[config.mk]
export PLATFORM = asap7
export DESIGN_NAME = calc_sequencer
export DESIGN_NICKNAME = d
export VERILOG_FILES = /design/src/rtl/calc_sequencer.sv
export SDC_FILE = /design/constraint.sdc
export NUM_CORES = 1
export LEC_CHECK = 0
export BUFFER_PORTS_ARGS = -buffer_cell BUFx4_ASAP7_75t_R
export CORE_MARGIN = 1
export CORE_UTILIZATION = 59
export CORNER = WC
export CTS_BUF_LIST = BUFx8_ASAP7_75t_R
export DETAILED_ROUTE_END_ITERATION = 12
export PLACE_DENSITY = 0.82
export SYNTH_ARGS = -nofsm -noshare
export SYNTH_HDL_FRONTEND = slang
export SYNTH_SLANG_ARGS = --single-unit
[constraint.sdc]
# times in ps, capacitances in fF
create_clock -name clk_i -period 1650 [get_ports clk_i]
set_input_delay 165 -clock clk_i [delete_from_list [all_inputs] [get_ports clk_i]]
set_output_delay 165 -clock clk_i [all_outputs]
set_load 1 [all_outputs]
[src/rtl/calc_sequencer.sv]
// calc_sequencer: key-driven operand entry and ALU sequencing for the 16-bit signed calculator.
// Optional ALU watchdog is built in when CALC_ALU_TIMEOUT_EN is defined.
module calc_sequencer #(
    parameter int ALU_TIMEOUT = 64
) (
    input  logic        clk_i,
    input  logic        rst_ni,
    input  logic        read_input_i,
    output logic        key_read_o,
    input  logic [3:0]  keypad_input_i,
    input  logic [2:0]  operator_input_i,
    input  logic        equal_input_i,
    output logic [15:0] alu_a_o,
    output logic [15:0] alu_b_o,
    output logic [1:0]  alu_op_o,
    output logic        alu_start_o,
    input  logic        alu_done_i,
    input  logic [15:0] alu_result_i,
    input  logic        alu_ovf_i,
    output logic [15:0] display_value_o,
    output logic        display_err_o
);

    typedef enum logic [2:0] {
        S_ENTER_A  = 3'd0,
        S_ENTER_B  = 3'd1,
        S_WAIT_ALU = 3'd2,
        S_SHOW_RES = 3'd3,
        S_ERROR    = 3'd4
    } state_t;

    state_t      state_q, state_d;
    logic        armed_q, armed_d;
    logic [14:0] mag_q, mag_d;
    logic        neg_q, neg_d;
    logic        has_digit_q, has_digit_d;
    logic [15:0] a_q, a_d;
    logic [15:0] b_q, b_d;
    logic [1:0]  op_q, op_d;
    logic [15:0] res_q, res_d;
    logic        key_read_q, key_read_d;
    logic        alu_start_q, alu_start_d;

`ifdef CALC_ALU_TIMEOUT_EN
    localparam int CNT_W = $clog2(ALU_TIMEOUT + 1);
    logic [CNT_W-1:0] cnt_q, cnt_d;
`endif

    logic        accept;
    logic        is_eq, is_neg, is_op, is_dig;
    logic [1:0]  op_sel;
    logic [15:0] entry_val;
    logic [18:0] mag_next;
    logic        digit_fits;

    assign accept     = read_input_i && armed_q && (state_q != S_WAIT_ALU);
    assign is_eq      = equal_input_i;
    assign is_neg     = !equal_input_i && (operator_input_i == 3'b001);
    assign is_op      = !equal_input_i && (operator_input_i == 3'b010 ||
                                           operator_input_i == 3'b011 ||
                                           operator_input_i == 3'b100);
    assign is_dig     = !equal_input_i && (operator_input_i == 3'b000);
    assign entry_val  = neg_q ? (16'd0 - {1'b0, mag_q}) : {1'b0, mag_q};
    assign mag_next   = {4'b0, mag_q} * 19'd10 + {15'b0, keypad_input_i};
    assign digit_fits = (mag_next <= 19'd32767);

    always_comb begin
        case (operator_input_i)
            3'b011:  op_sel = 2'b01;
            3'b100:  op_sel = 2'b10;
            default: op_sel = 2'b00;
        endcase
    end

    always_ff @(posedge clk_i or negedge rst_ni) begin
        if (!rst_ni) begin
            state_q     <= S_ENTER_A;
            armed_q     <= 1'b0;
            mag_q       <= '0;
            neg_q       <= 1'b0;
            has_digit_q <= 1'b0;
            a_q         <= '0;
            b_q         <= '0;
            op_q        <= '0;
            res_q       <= '0;
            key_read_q  <= 1'b0;
            alu_start_q <= 1'b0;
`ifdef CALC_ALU_TIMEOUT_EN
            cnt_q       <= '0;
`endif
        end else begin
            state_q     <= state_d;
            armed_q     <= armed_d;
            mag_q       <= mag_d;
            neg_q       <= neg_d;
            has_digit_q <= has_digit_d;
            a_q         <= a_d;
            b_q         <= b_d;
            op_q        <= op_d;
            res_q       <= res_d;
            key_read_q  <= key_read_d;
            alu_start_q <= alu_start_d;
`ifdef CALC_ALU_TIMEOUT_EN
            cnt_q       <= cnt_d;
`endif
        end
    end

    always_comb begin
        state_d     = state_q;
        mag_d       = mag_q;
        neg_d       = neg_q;
        has_digit_d = has_digit_q;
        a_d         = a_q;
        b_d         = b_q;
        op_d        = op_q;
        res_d       = res_q;
        key_read_d  = accept;
        alu_start_d = 1'b0;
`ifdef CALC_ALU_TIMEOUT_EN
        cnt_d       = cnt_q;
`endif
        // A held key is consumed once; it must be released before the next one counts.
        if (accept)
            armed_d = 1'b0;
        else if (!read_input_i)
            armed_d = 1'b1;
        else
            armed_d = armed_q;

        case (state_q)
            S_ENTER_A, S_ENTER_B: begin
                if (accept) begin
                    if (is_eq) begin
                        if (state_q == S_ENTER_B && has_digit_q) begin
                            b_d         = entry_val;
                            alu_start_d = 1'b1;
                            state_d     = S_WAIT_ALU;
`ifdef CALC_ALU_TIMEOUT_EN
                            cnt_d       = CNT_W'(ALU_TIMEOUT);
`endif
                        end
                    end else if (is_neg) begin
                        neg_d = !neg_q;
                    end else if (is_op) begin
                        if (state_q == S_ENTER_A) begin
                            a_d         = entry_val;
                            op_d        = op_sel;
                            mag_d       = '0;
                            neg_d       = 1'b0;
                            has_digit_d = 1'b0;
                            state_d     = S_ENTER_B;
                        end else if (!has_digit_q) begin
                            op_d = op_sel;
                        end
                    end else if (is_dig) begin
                        if (digit_fits)
                            mag_d = mag_next[14:0];
                        has_digit_d = 1'b1;
                    end
                end
            end
            S_WAIT_ALU: begin
                if (alu_done_i) begin
                    if (alu_ovf_i) begin
                        state_d = S_ERROR;
                    end else begin
                        res_d   = alu_result_i;
                        state_d = S_SHOW_RES;
                    end
`ifdef CALC_ALU_TIMEOUT_EN
                end else if (cnt_q == '0) begin
                    state_d = S_ERROR;
                end else begin
                    cnt_d = cnt_q - CNT_W'(1);
`endif
                end
            end
            S_SHOW_RES, S_ERROR: begin
                if (accept) begin
                    if (is_dig) begin
                        a_d         = '0;
                        b_d         = '0;
                        op_d        = '0;
                        res_d       = '0;
                        mag_d       = {11'b0, keypad_input_i};
                        neg_d       = 1'b0;
                        has_digit_d = 1'b1;
                        state_d     = S_ENTER_A;
                    end else if (state_q == S_SHOW_RES && is_neg) begin
                        // -32768 has no positive counterpart in 16 bits.
                        if (res_q == 16'h8000) begin
                            state_d = S_ERROR;
                        end else begin
                            mag_d       = res_q[15] ? (15'd0 - res_q[14:0]) : res_q[14:0];
                            neg_d       = !res_q[15] && (res_q != 16'd0);
                            has_digit_d = 1'b1;
                            state_d     = S_ENTER_A;
                        end
                    end else if (state_q == S_SHOW_RES && is_op) begin
                        a_d         = res_q;
                        op_d        = op_sel;
                        mag_d       = '0;
                        neg_d       = 1'b0;
                        has_digit_d = 1'b0;
                        state_d     = S_ENTER_B;
                    end
                end
            end
            default: state_d = S_ENTER_A;
        endcase
    end

    always_comb begin
        display_value_o = 16'd0;
        display_err_o   = 1'b0;
        case (state_q)
            S_ENTER_A, S_ENTER_B: display_value_o = entry_val;
            S_SHOW_RES:           display_value_o = res_q;
            S_ERROR:              display_err_o   = 1'b1;
            default:              display_value_o = 16'd0;
        endcase
    end

    assign key_read_o  = key_read_q;
    assign alu_start_o = alu_start_q;
    assign alu_a_o     = a_q;
    assign alu_b_o     = b_q;
    assign alu_op_o    = op_q;

endmodule

[asap7_excerpts/config.mk]
# Some lines of asap7/config.mk
# The design's config.mk overrides what is set with ?=.
export DONT_USE_CELLS          = *x1p*_ASAP7* *xp*_ASAP7*
export DONT_USE_CELLS          += SDF* ICG*
export PLACE_DENSITY ?= 0.60
export MIN_ROUTING_LAYER       ?= M2
export MIN_CLK_ROUTING_LAYER   ?= M4
export MAX_ROUTING_LAYER       ?= M7
[asap7_excerpts/tech.lef]
# Some lines of asap7/lef/asap7_tech_1x_201209.lef
LAYER M2
  TYPE ROUTING ;
  DIRECTION HORIZONTAL ;
  WIDTH 0.018 ;
  PITCH 0.045 0.036 ;
END M2
LAYER M3
  TYPE ROUTING ;
  DIRECTION VERTICAL ;
  PITCH 0.036 ;
  WIDTH 0.018 ;
END M3
LAYER M4
  TYPE ROUTING ;
  DIRECTION HORIZONTAL ;
  PITCH 0.048 ;
  WIDTH 0.024 ;
END M4
LAYER M5
  TYPE ROUTING ;
  DIRECTION VERTICAL ;
  PITCH 0.048 ;
  WIDTH 0.024 ;
END M5
LAYER M6
  TYPE ROUTING ;
  DIRECTION HORIZONTAL ;
  PITCH 0.064 ;
  WIDTH 0.032 ;
END M6
LAYER M7
  TYPE ROUTING ;
  DIRECTION VERTICAL ;
  PITCH 0.064 ;
  WIDTH 0.032 ;
  TYPE ROUTING ;
  DIRECTION VERTICAL ;
END M7
# Some lines of asap7/lef/asap7sc7p5t_28_R_1x_220121a.lef
SITE asap7sc7p5t
  CLASS CORE ;
  SIZE 0.054 BY 0.270 ;
END asap7sc7p5t
[asap7_excerpts/setRC.tcl]
# Some lines of asap7/setRC.tcl
# kohm/um and fF/um, for estimates until the routed wires are extracted.
set_layer_rc -layer M2 -resistance 4.62311E-02 -capacitance 1.84542E-01
set_layer_rc -layer M3 -resistance 3.63251E-02 -capacitance 1.53955E-01
set_layer_rc -layer M4 -resistance 2.03083E-02 -capacitance 1.89434E-01
set_layer_rc -layer M5 -resistance 1.93005E-02 -capacitance 1.71593E-01
set_layer_rc -layer M6 -resistance 1.18619E-02 -capacitance 1.76146E-01
set_layer_rc -layer M7 -resistance 1.25311E-02 -capacitance 1.47030E-01
set_wire_rc -signal -resistance 3.23151E-02 -capacitance 1.73323E-01
set_wire_rc -clock -resistance 5.13971E-02 -capacitance 1.44549E-01
[asap7_excerpts/cells.lib]
/* Parts of the Liberty data used for synthesis and timing (excerpt, values as in the source).
   Cells: for some kinds of gate, the type with the most total area after synthesis of run 1. It
   also covers part of the worst setup path after layout of run 1. Some of that path's arcs have
   their delay table, in full. All files have the units and conditions of the first. Everything else
   is left out. */
/* asap7/lib/NLDM/asap7sc7p5t_AO_RVT_SS_nldm_211120.lib.gz */
library (asap7sc7p5t_AO_RVT_SS_nldm_211120) {
  delay_model : table_lookup;
  capacitive_load_unit (1,ff);
  leakage_power_unit : "1pW";
  time_unit : "1ps";
  voltage_unit : "1V";
  input_threshold_pct_fall : 50;
  input_threshold_pct_rise : 50;
  nom_temperature : 100;
  nom_voltage : 0.63;
  output_threshold_pct_fall : 50;
  output_threshold_pct_rise : 50;
  slew_lower_threshold_pct_fall : 10;
  slew_lower_threshold_pct_rise : 10;
  slew_upper_threshold_pct_fall : 90;
  slew_upper_threshold_pct_rise : 90;
  operating_conditions (PVT_0P63V_100C) {
    process : 1;
    temperature : 100;
    voltage : 0.63;
  }
  cell (AO21x1_ASAP7_75t_R) {
    area : 0.08748;
    leakage_power () {
      value : 1595.57;
    }
    pin (Y) {
      direction : output;
      function : "(A1 * A2) + (B)";
      max_capacitance : 46.08;
    }
    pin (A1) {
      direction : input;
      capacitance : 0.514506;
    }
    pin (A2) {
      direction : input;
      capacitance : 0.528252;
    }
    pin (B) {
      direction : input;
      capacitance : 0.529141;
    }
  }
}
/* asap7/lib/NLDM/asap7sc7p5t_SEQ_RVT_SS_nldm_220123.lib */
library (asap7sc7p5t_SEQ_RVT_SS_nldm_220123) {
  cell (DFFASRHQNx1_ASAP7_75t_R) {
    area : 0.37908;
    leakage_power () {
      value : 4004.39;
    }
    pin (QN) {
      direction : output;
      function : "IQN";
      max_capacitance : 46.08;
    }
    pin (CLK) {
      direction : input;
      capacitance : 0.433982;
    }
    pin (D) {
      direction : input;
      capacitance : 0.527811;
    }
    pin (RESETN) {
      direction : input;
      capacitance : 0.704025;
    }
    pin (SETN) {
      direction : input;
      capacitance : 1.02641;
    }
    ff (IQN,IQNN) {
      clear : "!SETN";
      clocked_on : "CLK";
      next_state : "!D";
      preset : "!RESETN";
    }
  }
}
/* asap7/lib/NLDM/asap7sc7p5t_SIMPLE_RVT_SS_nldm_211120.lib.gz */
library (asap7sc7p5t_SIMPLE_RVT_SS_nldm_211120) {
  lu_table_template (delay_template_7x7_x1) {
    variable_1 : input_net_transition;
    variable_2 : total_output_net_capacitance;
  }
  cell (AND3x1_ASAP7_75t_R) {
    area : 0.08748;
    leakage_power () {
      value : 1507.8;
    }
    pin (Y) {
      direction : output;
      function : "(A * B * C)";
      max_capacitance : 46.08;
    }
    pin (A) {
      direction : input;
      capacitance : 0.548668;
    }
    pin (B) {
      direction : input;
      capacitance : 0.511133;
    }
    pin (C) {
      direction : input;
      capacitance : 0.510343;
    }
  }
  cell (AND5x1_ASAP7_75t_R) {
    area : 0.11664;
    pin (Y) {
      direction : output;
      function : "(A * B * C * D * E)";
      max_capacitance : 368.64;
      timing () {
        related_pin : "B";
        timing_sense : positive_unate;
        timing_type : combinational;
        cell_rise (delay_template_7x7_x1) {
          index_1 ("5, 10, 20, 40, 80, 160, 320");
          index_2 ("5.76, 11.52, 23.04, 46.08, 92.16, 184.32, 368.64");
          values ( \
            "86.9606, 124.726, 198.652, 345.925, 640.292, 1228.84, 2405.93", \
            "88.1999, 125.965, 199.884, 347.18, 641.585, 1230.28, 2407.16", \
            "90.4153, 128.225, 202.154, 349.451, 643.813, 1232.35, 2409.45", \
            "95.0646, 132.838, 206.76, 354.065, 648.433, 1236.99, 2414.08", \
            "103.938, 141.73, 215.678, 362.981, 657.349, 1245.95, 2423", \
            "117.373, 155.711, 229.891, 377.103, 671.527, 1260.03, 2437.13", \
            "136.775, 175.277, 249.866, 397.602, 691.962, 1280.66, 2457.47" \
          );
        }
      }
    }
    pin (A) {
      direction : input;
      capacitance : 0.481024;
    }
    pin (B) {
      direction : input;
      capacitance : 0.433086;
    }
    pin (C) {
      direction : input;
      capacitance : 0.431762;
    }
    pin (D) {
      direction : input;
      capacitance : 0.431474;
    }
    pin (E) {
      direction : input;
      capacitance : 0.469494;
    }
  }
  cell (NAND2x1_ASAP7_75t_R) {
    area : 0.08748;
    pin (Y) {
      direction : output;
      function : "(!A) + (!B)";
      max_capacitance : 46.08;
      timing () {
        related_pin : "B";
        timing_sense : negative_unate;
        timing_type : combinational;
        cell_rise (delay_template_7x7_x1) {
          index_1 ("5, 10, 20, 40, 80, 160, 320");
          index_2 ("0.72, 1.44, 2.88, 5.76, 11.52, 23.04, 46.08");
          values ( \
            "12.3744, 17.2705, 26.6898, 45.2205, 82.0822, 155.694, 302.851", \
            "13.9611, 18.9133, 28.3629, 46.9443, 83.8282, 157.491, 304.64", \
            "17.548, 22.3197, 31.8669, 50.5575, 87.4359, 161.049, 308.168", \
            "23.1055, 29.3877, 39.2225, 57.8283, 94.6082, 168.332, 315.63", \
            "30.7731, 39.3122, 52.6255, 72.7843, 109.539, 182.741, 330.503", \
            "41.2719, 53.0757, 71.5333, 99.1841, 140.36, 213.306, 360.3", \
            "56.4957, 71.9807, 96.7436, 134.789, 192.036, 275.345, 422.132" \
          );
        }
      }
    }
    pin (A) {
      direction : input;
      capacitance : 0.924899;
    }
    pin (B) {
      direction : input;
      capacitance : 0.924444;
    }
  }
  cell (XNOR2x2_ASAP7_75t_R) {
    area : 0.16038;
    leakage_power () {
      value : 3279.96;
    }
    pin (Y) {
      direction : output;
      function : "(A * B) + (!A * !B)";
      max_capacitance : 92.16;
    }
    pin (A) {
      direction : input;
      capacitance : 0.902191;
    }
    pin (B) {
      direction : input;
      capacitance : 0.858791;
    }
  }
}
* Cells and area after synthesis of run 1, for the excerpt's cell types
Cells by type:
- DFFASRHQNx1 | count 73, total area 27.673 um2
- XNOR2x2 | count 45, total area 7.217 um2
- AO21x1 | count 61, total area 5.336 um2
- AND3x1 | count 55, total area 4.811 um2
- NAND2x1 | count 30, total area 2.624 um2
- AND5x1 | count 4, total area 0.467 um2
- other types (40) | count 460, total area 43.755 um2
- total | count 728, total area 91.883 um2

* Cell delays on the worst setup path of the routed design of run 1
With extracted wires. A load is pins plus wire; the timer also models wire resistance, so a delay can differ from the table's value at that load.
Start of the path: kind flip-flop to flip-flop, launch clock arrival 77.0 ps
Arc by arc:
- DFFASRHQNx1 | pins CLK -> QN, edges rise -> rise, wire delay to the input 0.0 ps, slew at the input 23.8 ps, fanout 20, load capacitance 13.24 fF, arc delay 175.2 ps, arrival at the output 252.2 ps
- INVx1 | pins A -> Y, edges rise -> fall, wire delay to the input 1.3 ps, slew at the input 211.0 ps, fanout 2, load capacitance 1.21 fF, arc delay 44.8 ps, arrival at the output 298.3 ps
- AND3x1 | pins B -> Y, edges fall -> fall, wire delay to the input 0.1 ps, slew at the input 52.6 ps, fanout 17, load capacitance 10.64 fF, arc delay 84.3 ps, arrival at the output 382.6 ps
- OR2x2 | pins B -> Y, edges fall -> fall, wire delay to the input 0.9 ps, slew at the input 118.8 ps, fanout 6, load capacitance 3.78 fF, arc delay 69.6 ps, arrival at the output 453.2 ps
- NAND2x1 | pins B -> Y, edges fall -> rise, wire delay to the input 0.2 ps, slew at the input 32.8 ps, fanout 21, load capacitance 14.28 fF, arc delay 108.7 ps, arrival at the output 562.0 ps
- OA33x2 | pins B2 -> Y, edges rise -> rise, wire delay to the input 1.1 ps, slew at the input 223.3 ps, fanout 3, load capacitance 2.27 fF, arc delay 87.5 ps, arrival at the output 650.6 ps
- AND4x1 | pins A -> Y, edges rise -> rise, wire delay to the input 0.2 ps, slew at the input 31.5 ps, fanout 4, load capacitance 2.81 fF, arc delay 62.6 ps, arrival at the output 713.4 ps
- AND5x1 | pins B -> Y, edges rise -> rise, wire delay to the input 0.4 ps, slew at the input 52.2 ps, fanout 1, load capacitance 0.56 fF, arc delay 63.7 ps, arrival at the output 777.4 ps
- OA211x2 | pins B -> Y, edges rise -> rise, wire delay to the input 0.0 ps, slew at the input 24.8 ps, fanout 16, load capacitance 11.79 fF, arc delay 80.6 ps, arrival at the output 858.1 ps
- NOR2x2 | pins A -> Y, edges rise -> fall, wire delay to the input 3.7 ps, slew at the input 98.2 ps, fanout 15, load capacitance 12.27 fF, arc delay 72.1 ps, arrival at the output 933.9 ps
- AOI21x1 | pins A2 -> Y, edges fall -> rise, wire delay to the input 2.7 ps, slew at the input 86.3 ps, fanout 1, load capacitance 0.63 fF, arc delay 27.9 ps, arrival at the output 964.5 ps
End of the path: arrival time 964.6 ps, required time 1691.6 ps, path slack 727.1 ps

==> key figures, run 1 <==
Floorplan
  • Chip Height: 14.5 um
  • Initial Util: 60.9%
  • Die X: 14.5 um
  • IO Count: 82
  • Core area: 151 um^2
  • Site row count: 45
  • Die ar.: 210 um^2

Setup path
  • CP peak stage delay: 175 ps
  • Worst path arrival time: 965 ps
  • WP buf/inv: 1
  • Worst setup EP type: flip-flop
  • Crit path launch type: flip-flop
  • WP data required: 1692 ps
  • CP Max Fanout: 21
  • Cell family with most CP delay: simple AND/OR/NAND/NOR gates
  • Slowest-stage cell, CP: DFFASRHQNx1
  • Worst path cell trace: INVx1 -> AND3x1 -> OR2x2 -> NAND2x1 -> OA33x2 -> AND4x1 -> AND5x1 -> OA211x2 -> NOR2x2 -> AOI21x1
  • CP Class: reg -> reg

Route
  • WL per Instance: 2.24 um
  • Post-Route WL: 2080 um
  • Via count: 7247
  • DRT Pass-1 Iters: 4
  • Iter 0 DRT Violations: 274
  • # DRC: 0
  • Vias per cell: 7.81
  • Detail Route Antenna Nets: 0

Synthesis
  • Netlist cell types: 46
  • Mapped Cells: 728
  • Post-synthesis cell area: 91.9 um^2
  • Top_reg_cell synth: DFFASRHQNx1
  • Synthesized flop and latch total: 73
  • Synthesized area per cell: 0.126 um^2
  • Seq/Total Area, Yosys: 30.1%
  • Post-synthesis async set-or-reset flop share: 100%
  • YS warnings: 1

Timing
  • Hold_ws: 82.4 ps
  • Final worst slack: 727 ps
  • Setup TNS Final: 0 ps
  • Max-slew violations: 0
  • RSZ-0062 raised after global routing: false
  • Worst slew margin: 12.6%
  • Setup-violating endpoint count in the final report: 0
  • Period utilisation layout: 55.9%
  • Worst slew pin tran: 280 ps
  • Fmax: 1.08 GHz
  • Period minus WS final: 923 ps
  • Clock skew: 3.85 ps
  • Fin. Hold Viols: 0

Clock network
  • Post_cts resized: 0
  • Worst-skew pair later-pin latency: 77 ps
  • CTS clk-pin slew, worst paths: 24 ps
  • Post-CTS setup repair buffer count: 0
  • CTS Hold Buffers Added: 0
  • CTS buffer count: 9
  • Root buf cell: BUFx8
  • # H-tree levels: 3
  • TritonCTS clock tree: built
  • Clk buf depth: 2
  • CTS Sinks: 73

Placed design
  • Dpl hpwl: 1630 um
  • Placer Congestion: 0.583
  • DP Worst Slack: 750 ps
  • I/O Buffers: 81

GRT
  • Most used routing layer: M2
  • M2 Usage GRT: 27.0%
  • M3 GRT Util: 25.7%
  • Total congestion overflow: 0
  • Number of global-route vias before repair: 6560
  • GRT Total Usage: 12.1%
  • First-pass GRT wire length: 3300 um
  • Largest net degree at the start of global routing: 48
  • M4 global-route usage: 3.00%

Finish
  • Final nets: 866
  • Most frequent cells in the layout: INVx1 (89), BUFx4 (81), DFFASRHQNx1 (73), TIEHIx1 (73), AO21x1 (61)
  • Share of post-route cells with drive strength above 1: 32.9%
  • Antenna cells: 0
  • Synth-to-Final Area Change: 11.9%
  • Most common cell after layout, fill and taps aside: INVx1

Run status
  • Status: finished, final reports clean

Flow run
  • Max Cap Viol: 0

Worst hold path
  • Min-Delay Path Class: reg -> reg
[per-stage QoR]
stage	area [um^2]	instances	util [%]
detailed placement	101	912	66.6
finish	103	928	68.1
CTS	103	928	68.1
global placement	101	912	66.6
floorplan	95.0	800	-
global route	103	928	68.1
[state kept, by name (all words and copies together) (netlist names)]
name and flops:
mag_q 15, alu_a_o 16, has_digit_q 1, state_q 3
armed_q 1, res_q 16, key_read_o 1, alu_b_o 16
alu_start_o 1, neg_q 1, alu_op_o 2
[path summary, 6_finish.rpt]
kind / depth (start not counted) / end / from / slack (ps)
setup reg to reg: 10 / mag_q[9]$_DFFE_PN0P_ / state_q[1]$_DFFE_PN0P_ / 727
max in group asynchronous: 2 / mag_q[13]$_DFFE_PN0P_ / rst_ni / 1358
hold / removal: 1 / armed_q$_DFFE_PN0P_ / armed_q$_DFFE_PN0P_ / 82
setup / recovery: 10 / mag_q[9]$_DFFE_PN0P_ / state_q[1]$_DFFE_PN0P_ / 727
hold reg to reg: 1 / armed_q$_DFFE_PN0P_ / armed_q$_DFFE_PN0P_ / 82
min in group asynchronous: 1 / alu_a_o[4]$_DFFE_PN0P_ / rst_ni / 116
[kinds of logic after synthesis]
| group | after synthesis | synth area share (%) |
|---|---|---|
| AND/OR/NAND/NOR | 217 | 21.5 |
| AO/OA/AOI/OAI | 213 | 25.5 |
| buffers and inverters | 153 | 10.5 |
| flip-flops | 73 | 30.1 |
| XOR/XNOR | 60 | 10.5 |
| adder cells (fa/ha/maj) | 11 | 1.89 |
| other | 1 | 0.0476 |
[cell type report]
class | instances | area (um^2)
repair buffers | 84 | 8.49
multi-input cells | 501 | 54.5
inverters | 91 | 4.02
flip-flops and latches | 73 | 27.7
clock buffers | 9 | 1.57
well taps | 90 | 2.62
fillers | 778 | 48.1
tie cells | 73 | 3.19
clock inverters | 7 | 0.758
[metal layers]
| metal | vias up | wire length (um) |
|---|---|---|
| M7 | - | 0 |
| M6 | 0 | 0 |
| M5 | 0 | 61 |
| M4 | 72 | 290 |
| M3 | 612 | 1090 |
| M2 | 3934 | 643 |
| M1 | 2629 | - |
[synth_stat cells (8+ instances only)]
master | number | area share [%]
AOI21x1 | 32 | 4.1
XNOR2x2 | 45 | 7.9
AO21x1 | 61 | 5.8
AND3x1 | 55 | 5.2
BUFx2 | 45 | 3.6
OAI21x1 | 17 | 2.2
OA21x2 | 33 | 3.7
XOR2x2 | 13 | 2.3
NAND2x1 | 30 | 2.9
OA211x2 | 25 | 3.2
DFFASRHQNx1 | 73 | 30
OR2x2 | 19 | 1.8
OR3x1 | 31 | 3.0
OR4x1 | 8 | 0.89
NOR2x1 | 33 | 3.1
AO32x1 | 24 | 3.0
INVx1 | 88 | 4.2
AND2x2 | 21 | 2.0
Power of run 1 is left out: the tool's default activity adds up to more than one toggle a clock period on the data nets, which glitch-free logic cannot reach.
==> inputs of run 2 (changes only) <==
--- a/config.mk
+++ b/config.mk
@@ -7,11 +7,11 @@
 export LEC_CHECK = 0
 export BUFFER_PORTS_ARGS = -buffer_cell BUFx4_ASAP7_75t_R
 export CORE_MARGIN = 1
-export CORE_UTILIZATION = 59
+export CORE_UTILIZATION = 55
 export CORNER = WC
 export CTS_BUF_LIST = BUFx8_ASAP7_75t_R
 export DETAILED_ROUTE_END_ITERATION = 12
-export PLACE_DENSITY = 0.82
+export PLACE_DENSITY = 0.8
 export SYNTH_ARGS = -nofsm -noshare
 export SYNTH_HDL_FRONTEND = slang
 export SYNTH_SLANG_ARGS = --single-unit
==> constraint.sdc (replaced) <==
# times in ps, capacitances in fF
create_clock -name clk_i -period 750 [get_ports clk_i]
set_input_delay 75 -clock clk_i [delete_from_list [all_inputs] [get_ports clk_i]]
set_output_delay 75 -clock clk_i [all_outputs]
set_load 1 [all_outputs]
==> key figures, run 2 (synthesized netlist as in run 1, its figures left out) <==
Setup path
  • Crit. Startpoint: mag_q[0]$_DFFE_PN0P_
  • Critical Path End: mag_q[0]$_DFFE_PN0P_
  • Worst path arrival time: 790 ps
  • CP Class: reg -> reg
  • Worst reg2reg path depth: 13
  • R2R Path End: mag_q[0]$_DFFE_PN0P_
  • Reg-to-reg startpoint: mag_q[0]$_DFFE_PN0P_
  • Reg2reg setup slack: 14 ps
  • Worst setup EP type: flip-flop
  • Crit path launch type: flip-flop
  • WP data required: 804 ps
  • CP Max Fanout: 6

GRT
  • Total congestion overflow: 0
  • Largest net degree at the start of global routing: 45
  • First-pass GRT wire length: 3430 um
  • Number of global-route vias before repair: 7007
  • GRT Total Usage: 11.8%

Clock network
  • CTS Sinks: 73
  • Root buf cell: BUFx8
  • # H-tree levels: 3
  • CTS Hold Buffers Added: 0
  • Worst-skew pair later-pin latency: 79 ps
  • CTS buffer count: 9
  • TritonCTS clock tree: built
  • CTS clk-pin slew, worst paths: 26 ps
  • Clk buf depth: 2

Timing
  • Hold_ws: 13.3 ps
  • Worst slew margin: 12.6%
  • Max-slew violations: 0
  • Clock skew: 5.63 ps
  • Final worst slack: 13.6 ps
  • Period utilisation layout: 98.2%
  • Setup-violating endpoint count in the final report: 0
  • Period minus WS final: 736 ps
  • Worst slew pin tran: 280 ps
  • Fin. Hold Viols: 0
  • Fmax: 1.36 GHz

Flow run
  • Max Cap Viol: 0

Placed design
  • I/O Buffers: 81
  • Dpl hpwl: 1670 um
  • Post-placement cell area: 104 um^2
  • Placer Congestion: 0.597
  • Placed cell count: 964
  • DP Worst Slack: -18.2 ps

Run status
  • Status: finished, final reports clean

Route
  • # DRC: 0
  • Iter 0 DRT Violations: 224
  • WL per Instance: 2.16 um
  • Post-Route WL: 2160 um
  • Vias per cell: 7.57
  • Via count: 7575
  • Detail Route Antenna Nets: 0
  • DRT Pass-1 Iters: 5

Finish
  • Final nets: 935
  • Antenna cells: 0
  • Finished Layout Cells: 1001
  • Fin area: 109 um^2
  • FF+latch area: 27.7 um^2
  • Synth-to-Final Area Change: 18.7%
  • Most frequent cells in the layout: INVx1 (87), BUFx4 (81), DFFASRHQNx1 (73), TIEHIx1 (73), AO21x1 (61)
  • Share of post-route cells with drive strength above 1: 38.8%
  • Filler cells: 836
  • Most common cell after layout, fill and taps aside: INVx1
  • Multi-input gate area: 54.8 um^2

Floorplan
  • Initial Util: 56.3%
  • IO Count: 82
  • Die ar.: 223 um^2
  • Site row count: 47
  • Die X: 14.9 um
  • Core area: 163 um^2
  • Chip Height: 14.9 um

Worst hold path
  • Min-Delay Path Class: in -> reg
  • Worst hold stages: 2
==> run 2: changes by cell type in the layout (fill, tap and decap cells not counted), moves of 2 or more <==
cell,previous run,this run
AND3x1,55,52
AND3x4,0,2
BUFx2,3,57
BUFx3,0,10
BUFx6f,0,5
INVx1,89,87
INVx5,1,3
==> run 2: worst min-delay path by stage <==
stage | start | endpoint | slack (ps)
3_3_place_gp | armed_q$_DFFE_PN0P_ | armed_q$_DFFE_PN0P_ | 82
3_5_place_dp | alu_a_o[7]$_DFFE_PN0P_ | alu_a_o[7]$_DFFE_PN0P_ | 84
5_1_grt | read_input_i | armed_q$_DFFE_PN0P_ | 8
2_1_floorplan | rst_ni | alu_a_o[0]$_DFFE_PN0P_ | 47
6_report | read_input_i | armed_q$_DFFE_PN0P_ | 13
4_1_cts | read_input_i | armed_q$_DFFE_PN0P_ | 12
==> run 2: timing repair <==
action	in CTS	in global routing
pin swaps	2	6
gates cloned	0	1
endpoints found under the setup margin	14	12
gates resized for setup	7	8
setup buffers	3	17
==> run 2: area by class of cell <==
| cell class | instances | share of cell area, % |
|---|---|---|
| multi-input cells | 501 | 50.3 |
| inverters | 91 | 3.72 |
| flip-flops and latches | 73 | 25.4 |
| tie cells | 73 | 2.93 |
| repair buffers | 153 | 12.9 |
| well taps | 94 | 2.51 |
| clock buffers | 10 | 1.60 |
| clock inverters | 6 | 0.749 |
==> run 2: metal layers <==
metal  track usage (%)  routed length, um  vias to the layer above
M7                   0                  0                        -
M6                   0                  0                        0
M5                3.07                 57                        0
M4                3.35                284                       67
M3                25.4               1140                      639
M2                25.3                680                     4104
M1                   -                  -                     2765
==> run 2: stage by stage <==
| stage | utilization, % | setup TNS, ps |
|---|---|---|
| after floorplan | - | -94.7 |
| after global placement | 64.0 | -10.4 |
| after detailed placement | 64.0 | -126 |
| after CTS | 65.8 | 0 |
| after global routing | 66.9 | -1.38 |
| final | 66.9 | 0 |
==> run 2: critical path, stage by stage, from the launching register on <==
cell	delay, ps
DFFASRHQNx1	111
NOR2x2	29
FAx1	57
XNOR2x2	70
XNOR2x2	46
AND3x1	41
AND2x2	39
NAND3x1	20
OR3x2	57
OR5x1	61
OA211x2	65
BUFx3	43
OA222x2	50
AOI21x1	19
Power of run 2 is left out for the same reason.
==> inputs of run 3 (changes only) <==
--- a/config.mk
+++ b/config.mk
@@ -11,7 +11,7 @@
 export CORNER = WC
 export CTS_BUF_LIST = BUFx8_ASAP7_75t_R
 export DETAILED_ROUTE_END_ITERATION = 12
-export PLACE_DENSITY = 0.8
+export PLACE_DENSITY = 0.77
 export SYNTH_ARGS = -nofsm -noshare
 export SYNTH_HDL_FRONTEND = slang
 export SYNTH_SLANG_ARGS = --single-unit
==> key figures, run 3 (synthesized netlist as in run 1, its figures left out) <==
Floorplan
  • Chip Height: 14.9 um
  • Site row count: 47
  • Core area: 163 um^2
  • Die ar.: 223 um^2
  • IO Count: 82
  • Die X: 14.9 um
  • Initial Util: 56.3%

Setup path
  • WP buf/inv: 1
  • WP data required: 799 ps
  • CP peak stage delay: 91 ps
  • Slowest-stage cell, CP: DFFASRHQNx1
  • Cell family with most CP delay: simple AND/OR/NAND/NOR gates
  • Worst setup EP type: flip-flop
  • Worst path cell trace: BUFx3 -> NOR2x2 -> FAx1 -> XNOR2x2 -> XNOR2x2 -> AND3x1 -> AND2x4 -> NAND3x2 -> OR3x2 -> OR5x1 -> OA211x2 -> NOR2x1 -> OA21x2
  • CP Max Fanout: 7
  • CP Class: reg -> reg
  • Crit path launch type: flip-flop
  • Worst path arrival time: 795 ps
  • Most frequent CP cell: XNOR2x2

Flow run
  • Max Cap Viol: 0

Timing
  • Clock skew: 5.49 ps
  • Period utilisation layout: 99.6%
  • Worst slew pin tran: 280 ps
  • Worst slew margin: 12.6%
  • Max-slew violations: 0
  • Period minus WS final: 747 ps
  • Setup-violating endpoint count in the final report: 0
  • RSZ-0062 raised after global routing: true
  • Fmax: 1.34 GHz
  • Fin. Hold Viols: 0
  • Final worst slack: 3.22 ps

Clock network
  • Worst-skew pair later-pin latency: 79 ps
  • TritonCTS clock tree: built
  • Root buf cell: BUFx8
  • CTS Sinks: 73
  • CTS clk-pin slew, worst paths: 26 ps
  • Clk buf depth: 2
  • CTS Hold Buffers Added: 0
  • # H-tree levels: 3
  • CTS buffer count: 9

GRT
  • Number of global-route vias before repair: 6880
  • Total congestion overflow: 0
  • Largest net degree at the start of global routing: 48
  • First-pass GRT wire length: 3380 um
  • GRT Total Usage: 11.6%

Finish
  • Synth-to-Final Area Change: 20.1%
  • Filler cells: 876
  • Most common cell after layout, fill and taps aside: INVx1
  • Finished Layout Cells: 1009
  • Most frequent cells in the layout: INVx1 (87), BUFx4 (81), DFFASRHQNx1 (73), TIEHIx1 (73), AO21x1 (61)
  • Final nets: 943
  • Share of post-route cells with drive strength above 1: 39.5%
  • Antenna cells: 0

Route
  • Post-Route WL: 2230 um
  • Iter 0 DRT Violations: 182
  • Via count: 7592
  • DR WL M4: 248 um
  • M3 Routed Length: 1210 um
  • WL per Instance: 2.21 um
  • Vias per cell: 7.52
  • DRT Pass-1 Iters: 4
  • M2 Wirelength: 700 um
  • Detail Route Antenna Nets: 0
  • # DRC: 0

Run status
  • Status: finished, final reports clean

Placed design
  • I/O Buffers: 81
  • Placed cell count: 963
  • DP Worst Slack: -15.7 ps
  • Placer Congestion: 0.574
  • Dpl hpwl: 1700 um

Worst hold path
  • Min-Delay Path Class: in -> reg
-- run 3: cell count changes in the layout (fill, tap and decap cells not counted), sizes merged --
cell,previous run,this run
NOR2,34,35
OA211,25,26
CKINVDC,1,2
BUF,163,168
-- run 3: per-layer routing --
layer	vias to the layer above	GRT usage, %	share of wire [%]
M7	-	0	0
M6	0	0	0
M5	2	2.36	2.8
M4	76	3.32	11
M3	595	26.0	55
M2	4135	24.4	31
M1	2784	-	-
-- run 3: final timing paths --
check                                startpoint                      end  slack (ps)  cells past startpoint
setup / recovery           mag_q[2]$_DFFE_PN0P_    mag_q[14]$_DFFE_PN0P_           3                     13
hold / removal                     read_input_i      armed_q$_DFFE_PN0P_          12                      2
setup reg to reg           mag_q[2]$_DFFE_PN0P_    mag_q[14]$_DFFE_PN0P_           3                     13
hold reg to reg             armed_q$_DFFE_PN0P_      armed_q$_DFFE_PN0P_          82                      1
max in group asynchronous                rst_ni  alu_a_o[14]$_DFFE_PN0P_         534                      2
min in group asynchronous                rst_ni   alu_b_o[1]$_DFFE_PN0P_          26                      1
-- run 3: per-stage QoR --
step | hold slack, ps | instance area, um^2 | utilization, % | setup TNS, ps
after floorplan | 46.8 | 95.3 | - | -94.7
after global placement | 82.7 | 105 | 64.1 | -3.69
after detailed placement | 83.0 | 105 | 64.1 | -127
after CTS | 11.7 | 108 | 66.0 | 0
after global routing | 8.88 | 110 | 67.6 | -140
final | 12.1 | 110 | 67.6 | 0
-- run 3: worst reg2reg max path, stage delays in order, from the launching register on --
cell and delay [ps]:
DFFASRHQNx1 91, BUFx3 36, NOR2x2 17, FAx1 55, XNOR2x2 69, XNOR2x2 46, AND3x1 44, AND2x4 38
NAND3x2 16, OR3x2 54, OR5x1 70, OA211x2 74, NOR2x1 57, OA21x2 52
-- run 3: repair_timing --
action,in CTS,in global routing
setup buffers,3,25
pin swaps,2,11
setup endpoints to repair,17,15
gates resized for setup,8,10
gates cloned,0,2
-- run 3: area by class of cell --
type                       instances  area (um^2)  area share (%)
tap                               94         2.74            2.48
inverter                          91         4.05            3.67
multi-input combinational        503         55.2            50.1
tie                               73         3.19            2.89
clock buffer                       9         1.57            1.43
sequential                        73         27.7            25.1
clock inverter                     7         1.05           0.951
timing repair buffer             159         14.8            13.4
Power of run 3 is left out for the same reason.
